$ cat src/rtl/core_mem_pkg.sv
// Shared types and constants for the core_mem memory-access stage.
package core_mem_pkg;

  // Load/store size encodings carried in funct3
  localparam logic [2:0] F3_B  = 3'b000;
  localparam logic [2:0] F3_H  = 3'b001;
  localparam logic [2:0] F3_W  = 3'b010;
  localparam logic [2:0] F3_D  = 3'b011;
  localparam logic [2:0] F3_BU = 3'b100;
  localparam logic [2:0] F3_HU = 3'b101;
  localparam logic [2:0] F3_WU = 3'b110;

  // Fault causes reported to write-back
  localparam logic [1:0] FC_NONE     = 2'd0;
  localparam logic [1:0] FC_MISALIGN = 2'd1;
  localparam logic [1:0] FC_ACCESS   = 2'd2;

  typedef struct packed {
    logic        valid;
    logic [63:0] PC;
    logic [2:0]  funct3;
    logic [63:0] data;
    logic [63:0] addr;
    logic [4:0]  rd;
    logic        we;
    logic        ld;
    logic        st;
    logic [11:0] csr;
    logic [63:0] csr_data;
    logic        csr_st;
  } EX_MEM_t;

  typedef struct packed {
    logic        valid;
    logic [63:0] PC;
    logic [63:0] data;
    logic [4:0]  rd;
    logic        we;
    logic [11:0] csr;
    logic [63:0] csr_data;
    logic        csr_st;
    logic        fault;
    logic [1:0]  fault_cause;
  } MEM_WB_t;

  typedef enum logic [1:0] {
    ST_IDLE  = 2'd0,
    ST_BUS   = 2'd1,
    ST_HOLD  = 2'd2,
    ST_DRAIN = 2'd3
  } mem_state_e;

endpackage

$ cat src/rtl/core_mem_if.sv
// 64-bit single-outstanding data-bus handshake between core_mem and memory.
interface core_mem_if;
  logic        req;
  logic        we;
  logic [63:0] addr;
  logic [63:0] wdata;
  logic [7:0]  wstrb;
  logic        ack;
  logic        err;
  logic [63:0] rdata;

  modport master (
    output req, we, addr, wdata, wstrb,
    input  ack, err, rdata
  );

  modport slave (
    input  req, we, addr, wdata, wstrb,
    output ack, err, rdata
  );
endinterface

$ cat src/rtl/core_mem_align.sv
// Byte-lane handling for core_mem: misalignment check and store lane
// placement on the issue side, load extraction and extension on the
// response side.
module core_mem_align
  import core_mem_pkg::*;
(
  input  logic [2:0]  iss_funct3,
  input  logic [2:0]  iss_lane,
  input  logic [63:0] iss_data,
  output logic        iss_misalign,
  output logic [7:0]  iss_wstrb,
  output logic [63:0] iss_wdata,
  input  logic [2:0]  rsp_funct3,
  input  logic [2:0]  rsp_lane,
  input  logic [63:0] rsp_rdata,
  output logic [63:0] rsp_data
);

  logic [63:0] rsp_shift_s;

  // Issue side: natural-alignment check, byte strobes and lane-shifted store data
  always_comb begin
    iss_misalign = 1'b0;
    iss_wstrb    = 8'h00;
    iss_wdata    = iss_data << {iss_lane, 3'b000};
    case (iss_funct3)
      F3_B, F3_BU: begin
        iss_misalign = 1'b0;
        iss_wstrb    = 8'h01 << iss_lane;
      end
      F3_H, F3_HU: begin
        iss_misalign = iss_lane[0];
        iss_wstrb    = 8'h03 << iss_lane;
      end
      F3_W, F3_WU: begin
        iss_misalign = (iss_lane[1:0] != 2'b00);
        iss_wstrb    = 8'h0F << iss_lane;
      end
      F3_D: begin
        iss_misalign = (iss_lane != 3'b000);
        iss_wstrb    = 8'hFF;
      end
      default: begin
        iss_misalign = 1'b0;
        iss_wstrb    = 8'h00;
      end
    endcase
  end

  // Response side: move the addressed bytes to bit 0, then sign/zero extend
  always_comb begin
    rsp_shift_s = rsp_rdata >> {rsp_lane, 3'b000};
    rsp_data    = rsp_shift_s;
    case (rsp_funct3)
      F3_B:    rsp_data = {{56{rsp_shift_s[7]}}, rsp_shift_s[7:0]};
      F3_H:    rsp_data = {{48{rsp_shift_s[15]}}, rsp_shift_s[15:0]};
      F3_W:    rsp_data = {{32{rsp_shift_s[31]}}, rsp_shift_s[31:0]};
      F3_D:    rsp_data = rsp_shift_s;
      F3_BU:   rsp_data = {56'd0, rsp_shift_s[7:0]};
      F3_HU:   rsp_data = {48'd0, rsp_shift_s[15:0]};
      F3_WU:   rsp_data = {32'd0, rsp_shift_s[31:0]};
      default: rsp_data = rsp_shift_s;
    endcase
  end

endmodule

$ cat src/rtl/core_mem.sv
// Memory-access pipeline stage: passes non-memory ops through in one cycle,
// runs loads/stores over a single-outstanding data bus and stalls upstream
// while a transaction is in flight.
module core_mem
  import core_mem_pkg::*;
(
  input  logic              i_clk,
  input  logic              i_reset,
  input  EX_MEM_t           i_EX_MEM,
  output MEM_WB_t           o_MEM_WB,
  input  logic              i_stall,
  input  logic              i_flush,
  output logic              o_busy,
  core_mem_if.master        dbus
);

  mem_state_e  state_r, state_s;
  MEM_WB_t     mem_wb_r, mem_wb_s;
  MEM_WB_t     skid_r;
  MEM_WB_t     req_meta_r;
  MEM_WB_t     pass_res_s, bus_res_s;
  logic [63:0] req_addr_r, req_wdata_r;
  logic [7:0]  req_wstrb_r;
  logic        req_we_r, req_ld_r;
  logic [2:0]  req_funct3_r, req_lane_r;
  logic        mem_op_s, misalign_s, capture_s, skid_load_s, busy_s;
  logic [7:0]  iss_wstrb_s;
  logic [63:0] iss_wdata_s, ld_data_s;

  assign mem_op_s = i_EX_MEM.valid && (i_EX_MEM.ld || i_EX_MEM.st);

  core_mem_align u_align (
    .iss_funct3   (i_EX_MEM.funct3),
    .iss_lane     (i_EX_MEM.addr[2:0]),
    .iss_data     (i_EX_MEM.data),
    .iss_misalign (misalign_s),
    .iss_wstrb    (iss_wstrb_s),
    .iss_wdata    (iss_wdata_s),
    .rsp_funct3   (req_funct3_r),
    .rsp_lane     (req_lane_r),
    .rsp_rdata    (dbus.rdata),
    .rsp_data     (ld_data_s)
  );

  // One-cycle result for non-memory ops and misaligned memory ops
  always_comb begin
    pass_res_s = '0;
    if (i_EX_MEM.valid) begin
      pass_res_s.valid    = 1'b1;
      pass_res_s.PC       = i_EX_MEM.PC;
      pass_res_s.rd       = i_EX_MEM.rd;
      pass_res_s.csr      = i_EX_MEM.csr;
      pass_res_s.csr_data = i_EX_MEM.csr_data;
      pass_res_s.csr_st   = i_EX_MEM.csr_st;
      if (mem_op_s) begin
        pass_res_s.fault       = 1'b1;
        pass_res_s.fault_cause = FC_MISALIGN;
        pass_res_s.we          = 1'b0;
        pass_res_s.data        = 64'd0;
      end else begin
        pass_res_s.fault       = 1'b0;
        pass_res_s.fault_cause = FC_NONE;
        pass_res_s.we          = i_EX_MEM.we;
        pass_res_s.data        = i_EX_MEM.data;
      end
    end else begin
      pass_res_s = '0;
    end
  end

  // Result of the outstanding bus transaction, valid in the ack cycle
  always_comb begin
    bus_res_s = req_meta_r;
    if (dbus.err) begin
      bus_res_s.fault       = 1'b1;
      bus_res_s.fault_cause = FC_ACCESS;
      bus_res_s.we          = 1'b0;
      bus_res_s.data        = 64'd0;
    end else if (req_ld_r) begin
      bus_res_s.data = ld_data_s;
    end else begin
      bus_res_s.we   = 1'b0;
      bus_res_s.data = 64'd0;
    end
  end

  // State register
  always_ff @(posedge i_clk) begin
    if (i_reset) begin
      state_r <= ST_IDLE;
    end else begin
      state_r <= state_s;
    end
  end

  // Next state, next output value and the busy/stall request
  always_comb begin
    state_s     = state_r;
    mem_wb_s    = mem_wb_r;
    capture_s   = 1'b0;
    skid_load_s = 1'b0;
    busy_s      = 1'b0;
    case (state_r)
      ST_IDLE: begin
        busy_s = mem_op_s && !misalign_s;
        if (i_flush) begin
          mem_wb_s = '0;
        end else if (i_stall) begin
          mem_wb_s = mem_wb_r;
        end else if (mem_op_s && !misalign_s) begin
          capture_s = 1'b1;
          mem_wb_s  = '0;
          state_s   = ST_BUS;
        end else begin
          mem_wb_s = pass_res_s;
        end
      end
      ST_BUS: begin
        busy_s = !dbus.ack;
        if (i_flush) begin
          mem_wb_s = '0;
          state_s  = dbus.ack ? ST_IDLE : ST_DRAIN;
        end else if (dbus.ack && i_stall) begin
          skid_load_s = 1'b1;
          state_s     = ST_HOLD;
        end else if (dbus.ack) begin
          mem_wb_s = bus_res_s;
          state_s  = ST_IDLE;
        end else if (i_stall) begin
          mem_wb_s = mem_wb_r;
        end else begin
          mem_wb_s = '0;
        end
      end
      ST_HOLD: begin
        busy_s = 1'b1;
        if (i_flush) begin
          mem_wb_s = '0;
          state_s  = ST_IDLE;
        end else if (!i_stall) begin
          mem_wb_s = skid_r;
          state_s  = ST_IDLE;
        end else begin
          mem_wb_s = mem_wb_r;
        end
      end
      ST_DRAIN: begin
        // An issued request cannot be withdrawn; wait for ack and drop it
        busy_s  = 1'b1;
        state_s = dbus.ack ? ST_IDLE : ST_DRAIN;
        if (i_flush || !i_stall) begin
          mem_wb_s = '0;
        end else begin
          mem_wb_s = mem_wb_r;
        end
      end
      default: begin
        state_s  = ST_IDLE;
        mem_wb_s = '0;
      end
    endcase
  end

  // Request registers: captured once per transaction so the bus stays stable
  always_ff @(posedge i_clk) begin
    if (i_reset) begin
      req_addr_r   <= 64'd0;
      req_wdata_r  <= 64'd0;
      req_wstrb_r  <= 8'h00;
      req_we_r     <= 1'b0;
      req_ld_r     <= 1'b0;
      req_funct3_r <= 3'b000;
      req_lane_r   <= 3'b000;
      req_meta_r   <= '0;
    end else if (capture_s) begin
      req_addr_r          <= {i_EX_MEM.addr[63:3], 3'b000};
      req_we_r            <= i_EX_MEM.st && !i_EX_MEM.ld;
      req_ld_r            <= i_EX_MEM.ld;
      req_wdata_r         <= (i_EX_MEM.st && !i_EX_MEM.ld) ? iss_wdata_s : 64'd0;
      req_wstrb_r         <= (i_EX_MEM.st && !i_EX_MEM.ld) ? iss_wstrb_s : 8'h00;
      req_funct3_r        <= i_EX_MEM.funct3;
      req_lane_r          <= i_EX_MEM.addr[2:0];
      req_meta_r          <= '0;
      req_meta_r.valid    <= 1'b1;
      req_meta_r.PC       <= i_EX_MEM.PC;
      req_meta_r.rd       <= i_EX_MEM.rd;
      req_meta_r.we       <= i_EX_MEM.we;
      req_meta_r.csr      <= i_EX_MEM.csr;
      req_meta_r.csr_data <= i_EX_MEM.csr_data;
      req_meta_r.csr_st   <= i_EX_MEM.csr_st;
    end else begin
      req_addr_r <= req_addr_r;
    end
  end

  // Skid register holds a response that arrived while write-back was stalled
  always_ff @(posedge i_clk) begin
    if (i_reset) begin
      skid_r <= '0;
    end else if (skid_load_s) begin
      skid_r <= bus_res_s;
    end else begin
      skid_r <= skid_r;
    end
  end

  // Output register toward write-back
  always_ff @(posedge i_clk) begin
    if (i_reset) begin
      mem_wb_r <= '0;
    end else begin
      mem_wb_r <= mem_wb_s;
    end
  end

  assign o_MEM_WB   = mem_wb_r;
  assign o_busy     = busy_s;
  assign dbus.req   = (state_r == ST_BUS) || (state_r == ST_DRAIN);
  assign dbus.we    = req_we_r;
  assign dbus.addr  = req_addr_r;
  assign dbus.wdata = req_wdata_r;
  assign dbus.wstrb = req_wstrb_r;

endmodule

$ cat src/flat_wrapper.sv
// flat-port wrapper written by rule: the top's interface ports become plain ports
module core_mem_flat import core_mem_pkg::*;
  (i_clk, i_reset, i_EX_MEM, o_MEM_WB, i_stall, i_flush, o_busy, dbus_req, dbus_we, dbus_addr, dbus_wdata, dbus_wstrb, dbus_ack, dbus_err, dbus_rdata);
  core_mem_if dbus_i ();
  input  logic i_clk;
  input  logic i_reset;
  input  EX_MEM_t i_EX_MEM;
  output MEM_WB_t o_MEM_WB;
  input  logic i_stall;
  input  logic i_flush;
  output logic o_busy;
  output wire logic [$bits(dbus_i.req)-1:0] dbus_req;
  output wire logic [$bits(dbus_i.we)-1:0] dbus_we;
  output wire logic [$bits(dbus_i.addr)-1:0] dbus_addr;
  output wire logic [$bits(dbus_i.wdata)-1:0] dbus_wdata;
  output wire logic [$bits(dbus_i.wstrb)-1:0] dbus_wstrb;
  input wire logic [$bits(dbus_i.ack)-1:0] dbus_ack;
  input wire logic [$bits(dbus_i.err)-1:0] dbus_err;
  input wire logic [$bits(dbus_i.rdata)-1:0] dbus_rdata;
  assign dbus_req = dbus_i.req;
  assign dbus_we = dbus_i.we;
  assign dbus_addr = dbus_i.addr;
  assign dbus_wdata = dbus_i.wdata;
  assign dbus_wstrb = dbus_i.wstrb;
  assign dbus_i.ack = dbus_ack;
  assign dbus_i.err = dbus_err;
  assign dbus_i.rdata = dbus_rdata;
  core_mem u_core (.i_clk(i_clk), .i_reset(i_reset), .i_EX_MEM(i_EX_MEM), .o_MEM_WB(o_MEM_WB), .i_stall(i_stall), .i_flush(i_flush), .o_busy(o_busy), .dbus(dbus_i));
endmodule
$ cat config.mk
export PLATFORM = ihp-sg13g2
export DESIGN_NAME = core_mem_flat
export DESIGN_NICKNAME = d
export VERILOG_FILES = /design/src/rtl/core_mem_pkg.sv /design/src/rtl/core_mem_if.sv /design/src/rtl/core_mem_align.sv /design/src/rtl/core_mem.sv /design/src/flat_wrapper.sv
export SDC_FILE = /design/constraint.sdc
export NUM_CORES = 2
export LEC_CHECK = 0
export BUFFER_PORTS_ARGS = -buffer_cell sg13g2_buf_2
export CORE_ASPECT_RATIO = 1.5
export CORE_MARGIN = 24
export CORE_UTILIZATION = 45
export DETAILED_ROUTE_END_ITERATION = 8
export PLACE_DENSITY = 0.67
export SYNTH_ARGS = -nofsm -noshare
export SYNTH_HDL_FRONTEND = slang
export SYNTH_HIERARCHICAL = 1
export SYNTH_SLANG_ARGS = --single-unit
$ cat constraint.sdc
create_clock -name i_clk -period 4.7 [get_ports i_clk]
set_input_delay 0.94 -clock i_clk [delete_from_list [all_inputs] [get_ports i_clk]]
set_output_delay 0.94 -clock i_clk [all_outputs]
set_load 0.05 [all_outputs]
Yosys cells after proc, flatten, opt, wreduce, memory -nomap -nowiden --
Index checks and enable logic that the tools add are counted.
Storage, ports and cells: register bits after elaboration 721, bits of input ports 351, output and inout port bits 354, logic and storage cells 128
Cells by class: equality and inequality tests 23, shift-type cells 5, mux-type cells 43, reductions and logical operators 22
Operators with widths (count):
- 215-bit two-way mux | 11
- 215-bit one-hot mux with 4 select lines | 1
- 64-bit one-hot mux with 6 select lines | 1
- 64-bit two-way mux | 4
- 64-bit by 6-bit << shifter with 64-bit output | 1
- 64-bit by 6-bit >> shifter with 64-bit output | 1
- 8-bit one-hot mux with 4 select lines | 1
- 3-bit equality test (second input constant) | 6
- 2-bit two-way mux | 9
- 1-bit two-way mux | 10
- 5-bit AND reduction | 2
- 3-bit by 2-bit equality test with 1-bit output (second input constant) | 3
- 3-bit != test (second input constant) | 3
- 8-bit two-way mux | 1
- 2-bit one-hot mux with 4 select lines | 1
- 2-bit OR reduction | 4
- 1-bit by 3-bit << shifter with 8-bit output (first input constant) | 1
- 2-bit by 3-bit << shifter with 8-bit output (first input constant) | 1
- 4-bit by 3-bit << shifter with 8-bit output (first input constant) | 1
- 3-bit by 1-bit equality test with 1-bit output (second input constant) | 2
- 3-bit logical NOT | 2
- 3-bit two-way mux | 2
- 1-bit one-hot mux with 3 select lines | 2
- 2-bit equality test (second input constant) | 2
- 11 further kinds | 21

Longest topological paths before layout --
depth in word-level cells 9, depth in mapped cells 13

Cells and area by module --
Netlist, hierarchy kept.
Modules (own cells, without submodules):
- core_mem | instances 1, cells an instance 3474, area an instance 63893.9 µm²
- core_mem_align | instances 1, cells an instance 535, area an instance 7439.6 µm²

Least setup slack after synthesis --
OpenSTA, ideal clock, no wires.
path kind input-to-output, from input i_EX_MEM[86] (netlist bit), to output o_busy, arrival 2113 ps, setup slack 1647 ps, stages 9, cells stage by stage buf_1 buf_1 buf_1 a21o_1 a21oi_1 nor2_1 nand2b_1 nor3_1 or3_1
Between the ends: word-level cells in the longest chain between the ends 5, elaborated cells between the ends (all ways) 6, classes of those cells mux (2); reduce/logical (4)
RTL lines:
- start, declared | RTL line flat_wrapper.sv:7 | input EX_MEM_t i_EX_MEM;
- 3-bit nonzero test or 2-bit nonzero test (tied branches) | RTL line core_mem_align.sv:40, core_mem_align.sv:36
- 1-bit one-hot mux with 3 select lines * | RTL line core_mem_align.sv:26 | case (iss_funct3)
- via u_core.misalign_s | RTL line core_mem.sv:26 | logic mem_op_s, misalign_s, capture_s, skid_load_s, busy_s;
- 1-bit logical NOT * | RTL line core_mem.sv:105 | busy_s = mem_op_s && !misalign_s;
- 1-bit logical AND * | RTL line core_mem.sv:105
- 1-bit one-hot mux with 3 select lines * | RTL line core_mem.sv:103 | case (state_r)
- end, declared | RTL line flat_wrapper.sv:11 | output logic o_busy;
The timed path passes the listed nets; every way through them passes the cells marked *.

Worst setup path in the final report --
from input i_EX_MEM[214] (netlist bit), to register u_core.req_wdata_r[54], in the netlist u_core/dbus.wdata[54]
Between the ends: word-level cells in the longest chain between the ends 9, elaborated cells between the ends (all ways) 14, classes of those cells eq/ne (5); mux (5); reduce/logical (4)
RTL lines:
- 3-bit by 2-bit equality test with 1-bit output, or another cell as far along | RTL line core_mem_align.sv:26
- 2-bit OR reduction | RTL line core_mem_align.sv:26
- 1-bit one-hot mux with 3 select lines * | RTL line core_mem_align.sv:26
- via u_core.misalign_s | RTL line core_mem.sv:26
- 1-bit logical NOT * | RTL line core_mem.sv:110 | end else if (mem_op_s && !misalign_s) begin
- 1-bit logical AND * | RTL line core_mem.sv:110
- 1-bit two-way mux * | RTL line core_mem.sv:110
- 1-bit two-way mux * | RTL line core_mem.sv:108 | end else if (i_stall) begin
- 1-bit two-way mux * | RTL line core_mem.sv:106 | if (i_flush) begin
- 1-bit two-way mux * | RTL line core_mem.sv:103
- end signal, assigned | RTL line core_mem.sv:179 | req_wdata_r <= (i_EX_MEM.st && !i_EX_MEM.ld) ? iss_wdata_s : 64'd0;
- end, declared | RTL line core_mem.sv:22 | logic [63:0] req_addr_r, req_wdata_r;
Marks and branches as above. A chain may end at the register's enable or synchronous reset.

==> impl_results.md <==
* Row count at 128
* Cts repair resizes at 0
* Fill cells at just under 9000
* Number of CTS-inserted buffers at 107
* Die Area at 200000 sq um
* Vias in the first global route at roughly 35000
* Max Fanout on Critical Path at 8
* CTS Hold Bufs at 0
* R2r setup slk at ~2.1 ns
* Diodes inserted at 0
* Cells after Synth at 4009
* Hold Crit Start: u_core/dbus.wdata[5]$_SDFFE_PP0P_
* First-pass GRT wire length at 284 mm
* Req. time, crit path at between 4 and 5 ns
* Max Slew Vio Count at 0
* Final worst slack at around 1.5 ns
* Synth Register Bits at just over 700
* Routed wire length at 199 mm
* Routability-driven placement congestion ratio at just over 0.6
* Failing checks: fanout limit
* Drt pass-1 iters at 5
* Gr usage total at 0.126
* Peak supply drop at 10.8 mV
* Mean Syn Cell Area at 17.8 sq um
* Die Span Y at approximately 540 microns
* Total grt overflow at 0
* Leak at around 4900 nW
* Worst setup EP type: register
* Crit path from: i_EX_MEM[214]
* Share of cells above drive strength 1 at 0.219
* Well Taps at 0
* Max Cap Viol at 0
* Hold path depth at 2
* Setup crit end: u_core/dbus.wdata[54]$_SDFFE_PP0P_
* Die width at about 370 microns
* I/O pins at slightly above 700
* Core area at around 160000 sq um
* Fin crit share at 0.685
* Synthesized area at 71300 sq um
* Clock sink total at slightly above 700
* Setup Crit Path Kind: input pin to register
* Worst slew pin tran at around 0.7 ns
* # DRC at 0
* P per Cell Area at between 150 and 200 nW/um^2
* Worst EP arrival at about 3.5 ns
* Seq/Total Area, Yosys at 0.494
* Setup TNS Final at 0 ns
* Post-CTS Setup Bufs at 0
* Synth warn at 5
* Worst rel slew slack at 0.713
* Crit path launch type: input pin
* Worst Hold Class: register to register
* RR Startpoint: u_core/req_lane_r[0]$_SDFFE_PP0P_
* Vias per cell at between 6 and 7
* Hpwl dp at between 150 and 200 mm
* Largest net degree at the start of global routing at 17
* Clk root buf: buf_16
* Final nets at 6037
* Avg WL per Cell at 35.0 microns
* Fmax at about 310 MHz
* Status: finished, violations left
* Area Growth Syn to Fin at 20.3%
* Reg2reg end: u_core/o_MEM_WB[87]$_SDFFE_PP0P_
* Reg area at 35200 sq um
* CTS tree: built
* Area of the multi-input gates at 29400 sq um
* Latest clock arrival within the worst-skew pair at around 0.37 ns
* Clock Skew at between 0.015 and 0.02 ns
* Synth cell types at 38
* Starting density of the core at 0.454
* Initial drt markers at approximately 2800
* Initial antenna violation count at 0
* Final setup violation count at 0
* Antenna-violating nets left at 0
* PortBufs at 701
* Unrepaired setup endpoints after global routing: no
* R2R cell count at 8
* Synth Flop Type: dfrbpq_1
* Htree depth at 4
* Clock-pin slew on the worst setup and hold paths at around 0.03 ns
* Final hold violation count at 0
* CTS Buffer Depth at 3
* Minimum clock period at between 3 and 4 ns
* Max-fanout violation count at 1
* Vias at 35258
* Setup WS pre-CTS at about 1.2 ns
-- worst max-delay path, stage by stage --
cell and delay [ns]:
buf_2 0.12, buf_1 0.19, nand3_1 0.16, o21ai_1 0.07, nor2_1 0.10, nand2b_1 0.17, nor4_2 0.62, buf_1 0.33
buf_2 0.19, buf_1 0.13, buf_1 0.18, nand3b_1 0.14, a21oi_1 0.10
-- placed cells by master (no fill, tap or decap), types with 112 or more instances in the layout --
| master | synthesis | final |
|---|---|---|
| tiehi | 1 | 719 |
| a221oi_1 | 134 | 134 |
| nand4_1 | 147 | 147 |
| dfrbpq_1 | 719 | 719 |
| nand3_1 | 229 | 229 |
| buf_16 | 29 | 113 |
| buf_1 | 111 | 536 |
| nand2_2 | 200 | 200 |
| mux2_1 | 112 | 112 |
| nand2_1 | 921 | 921 |
| a21oi_2 | 209 | 209 |
| a21oi_1 | 312 | 312 |
| a22oi_1 | 181 | 181 |
| buf_2 | 94 | 714 |
-- cell usage after synthesis, types with 27 or more instances --
cell type / number / area, sq um
a22oi_1: 181 / 1960
buf_4: 79 / 1150
a221oi_1: 134 / 1950
buf_8: 90 / 2120
nand3b_1: 106 / 1350
and2_1: 36 / 327
a21oi_1: 312 / 2830
mux2_1: 112 / 2030
nor2b_1: 37 / 336
nand2_1: 921 / 6680
o21ai_1: 27 / 245
inv_1: 91 / 495
buf_2: 94 / 853
nand4_1: 147 / 1600
nand2_2: 200 / 2180
buf_16: 29 / 1320
nand3_1: 229 / 2080
mux4_1: 47 / 1790
a21oi_2: 209 / 3030
dfrbpq_1: 719 / 35200
buf_1: 111 / 806
-- how the worst min path moves through the flow --
stage / slack, ns / to
after detailed placement: 0.29 / u_core/dbus.wdata[62]$_SDFFE_PP0P_
final: 0.29 / u_core/dbus.wdata[5]$_SDFFE_PP0P_
after floorplan: 0.27 / u_core/skid_r[100]$_SDFFE_PP0P_
after CTS: 0.26 / u_core/o_MEM_WB[48]$_SDFFE_PP0P_
after global routing: 0.27 / u_core/o_MEM_WB[48]$_SDFFE_PP0P_
after global placement: 0.28 / u_core/skid_r[101]$_SDFFE_PP0P_
-- stage by stage --
step / instances / hold slack [ns] / total power, mW / util / area [sq um]
4_1_cts: 5691 / 0.256 / 14.9 / 0.546 / 85800
6_report: 5691 / 0.293 / 14.9 / 0.546 / 85800
3_3_place_gp: 5577 / 0.282 / 9.51 / 0.513 / 80700
5_1_grt: 5691 / 0.273 / 15.2 / 0.546 / 85800
2_1_floorplan: 4729 / 0.274 / 9.17 / - / 76600
3_5_place_dp: 5577 / 0.287 / 9.52 / 0.513 / 80700
-- layout make-up --
| class | instances | share of cell area |
|---|---|---|
| Timing Repair Buffer | 1251 | 0.121 |
| Sequential cell | 719 | 0.410 |
| Clock inverter | 1 | 0.0000634 |
| Tie cell | 722 | 0.0610 |
| Clock buffer | 113 | 0.0597 |
| Multi-Input combinational cell | 2793 | 0.342 |
| Inverter | 92 | 0.00585 |
-- power breakdown --
part | switching, mW | internal, mW
logic | 0.708 | 0.327
clock network | 1.88 | 3.49
registers | 0.0416 | 8.40
-- per-layer routing --
metal	vias up	wire length [microns]	global-route usage
Metal1	17302	-	-
Metal2	16483	102000	0.317
Metal3	1445	84400	0.189
Metal4	28	13000	0.00990
Metal5	-	306	0
-- state kept, by name, indices dropped and copies added, names as in the netlist --
signal and flops:
u_core/skid_r 213, u_core/state_r 2, u_core/dbus.wstrb 8, u_core/req_lane_r 3, u_core/dbus.we 1, u_core/dbus.addr 61, u_core/req_ld_r 1, u_core/req_funct3_r 3
u_core/req_meta_r 1, u_core/dbus.wdata 64, u_core/bus_res_s 147, u_core/o_MEM_WB 215
-- cell families (layout without fill, tap and decap cells) --
logic type,Yosys count,in the layout,share of synthesized area
muxes,160,160,0.0539
buffers and inverters,495,1457,0.0946
DFF,719,719,0.494
and+or+nand+nor,1757,1757,0.215
other,2,722,0.000203
AOI/OAI and AO/OA,876,876,0.143
No activity file was read; power rests on OpenSTA's default activity.
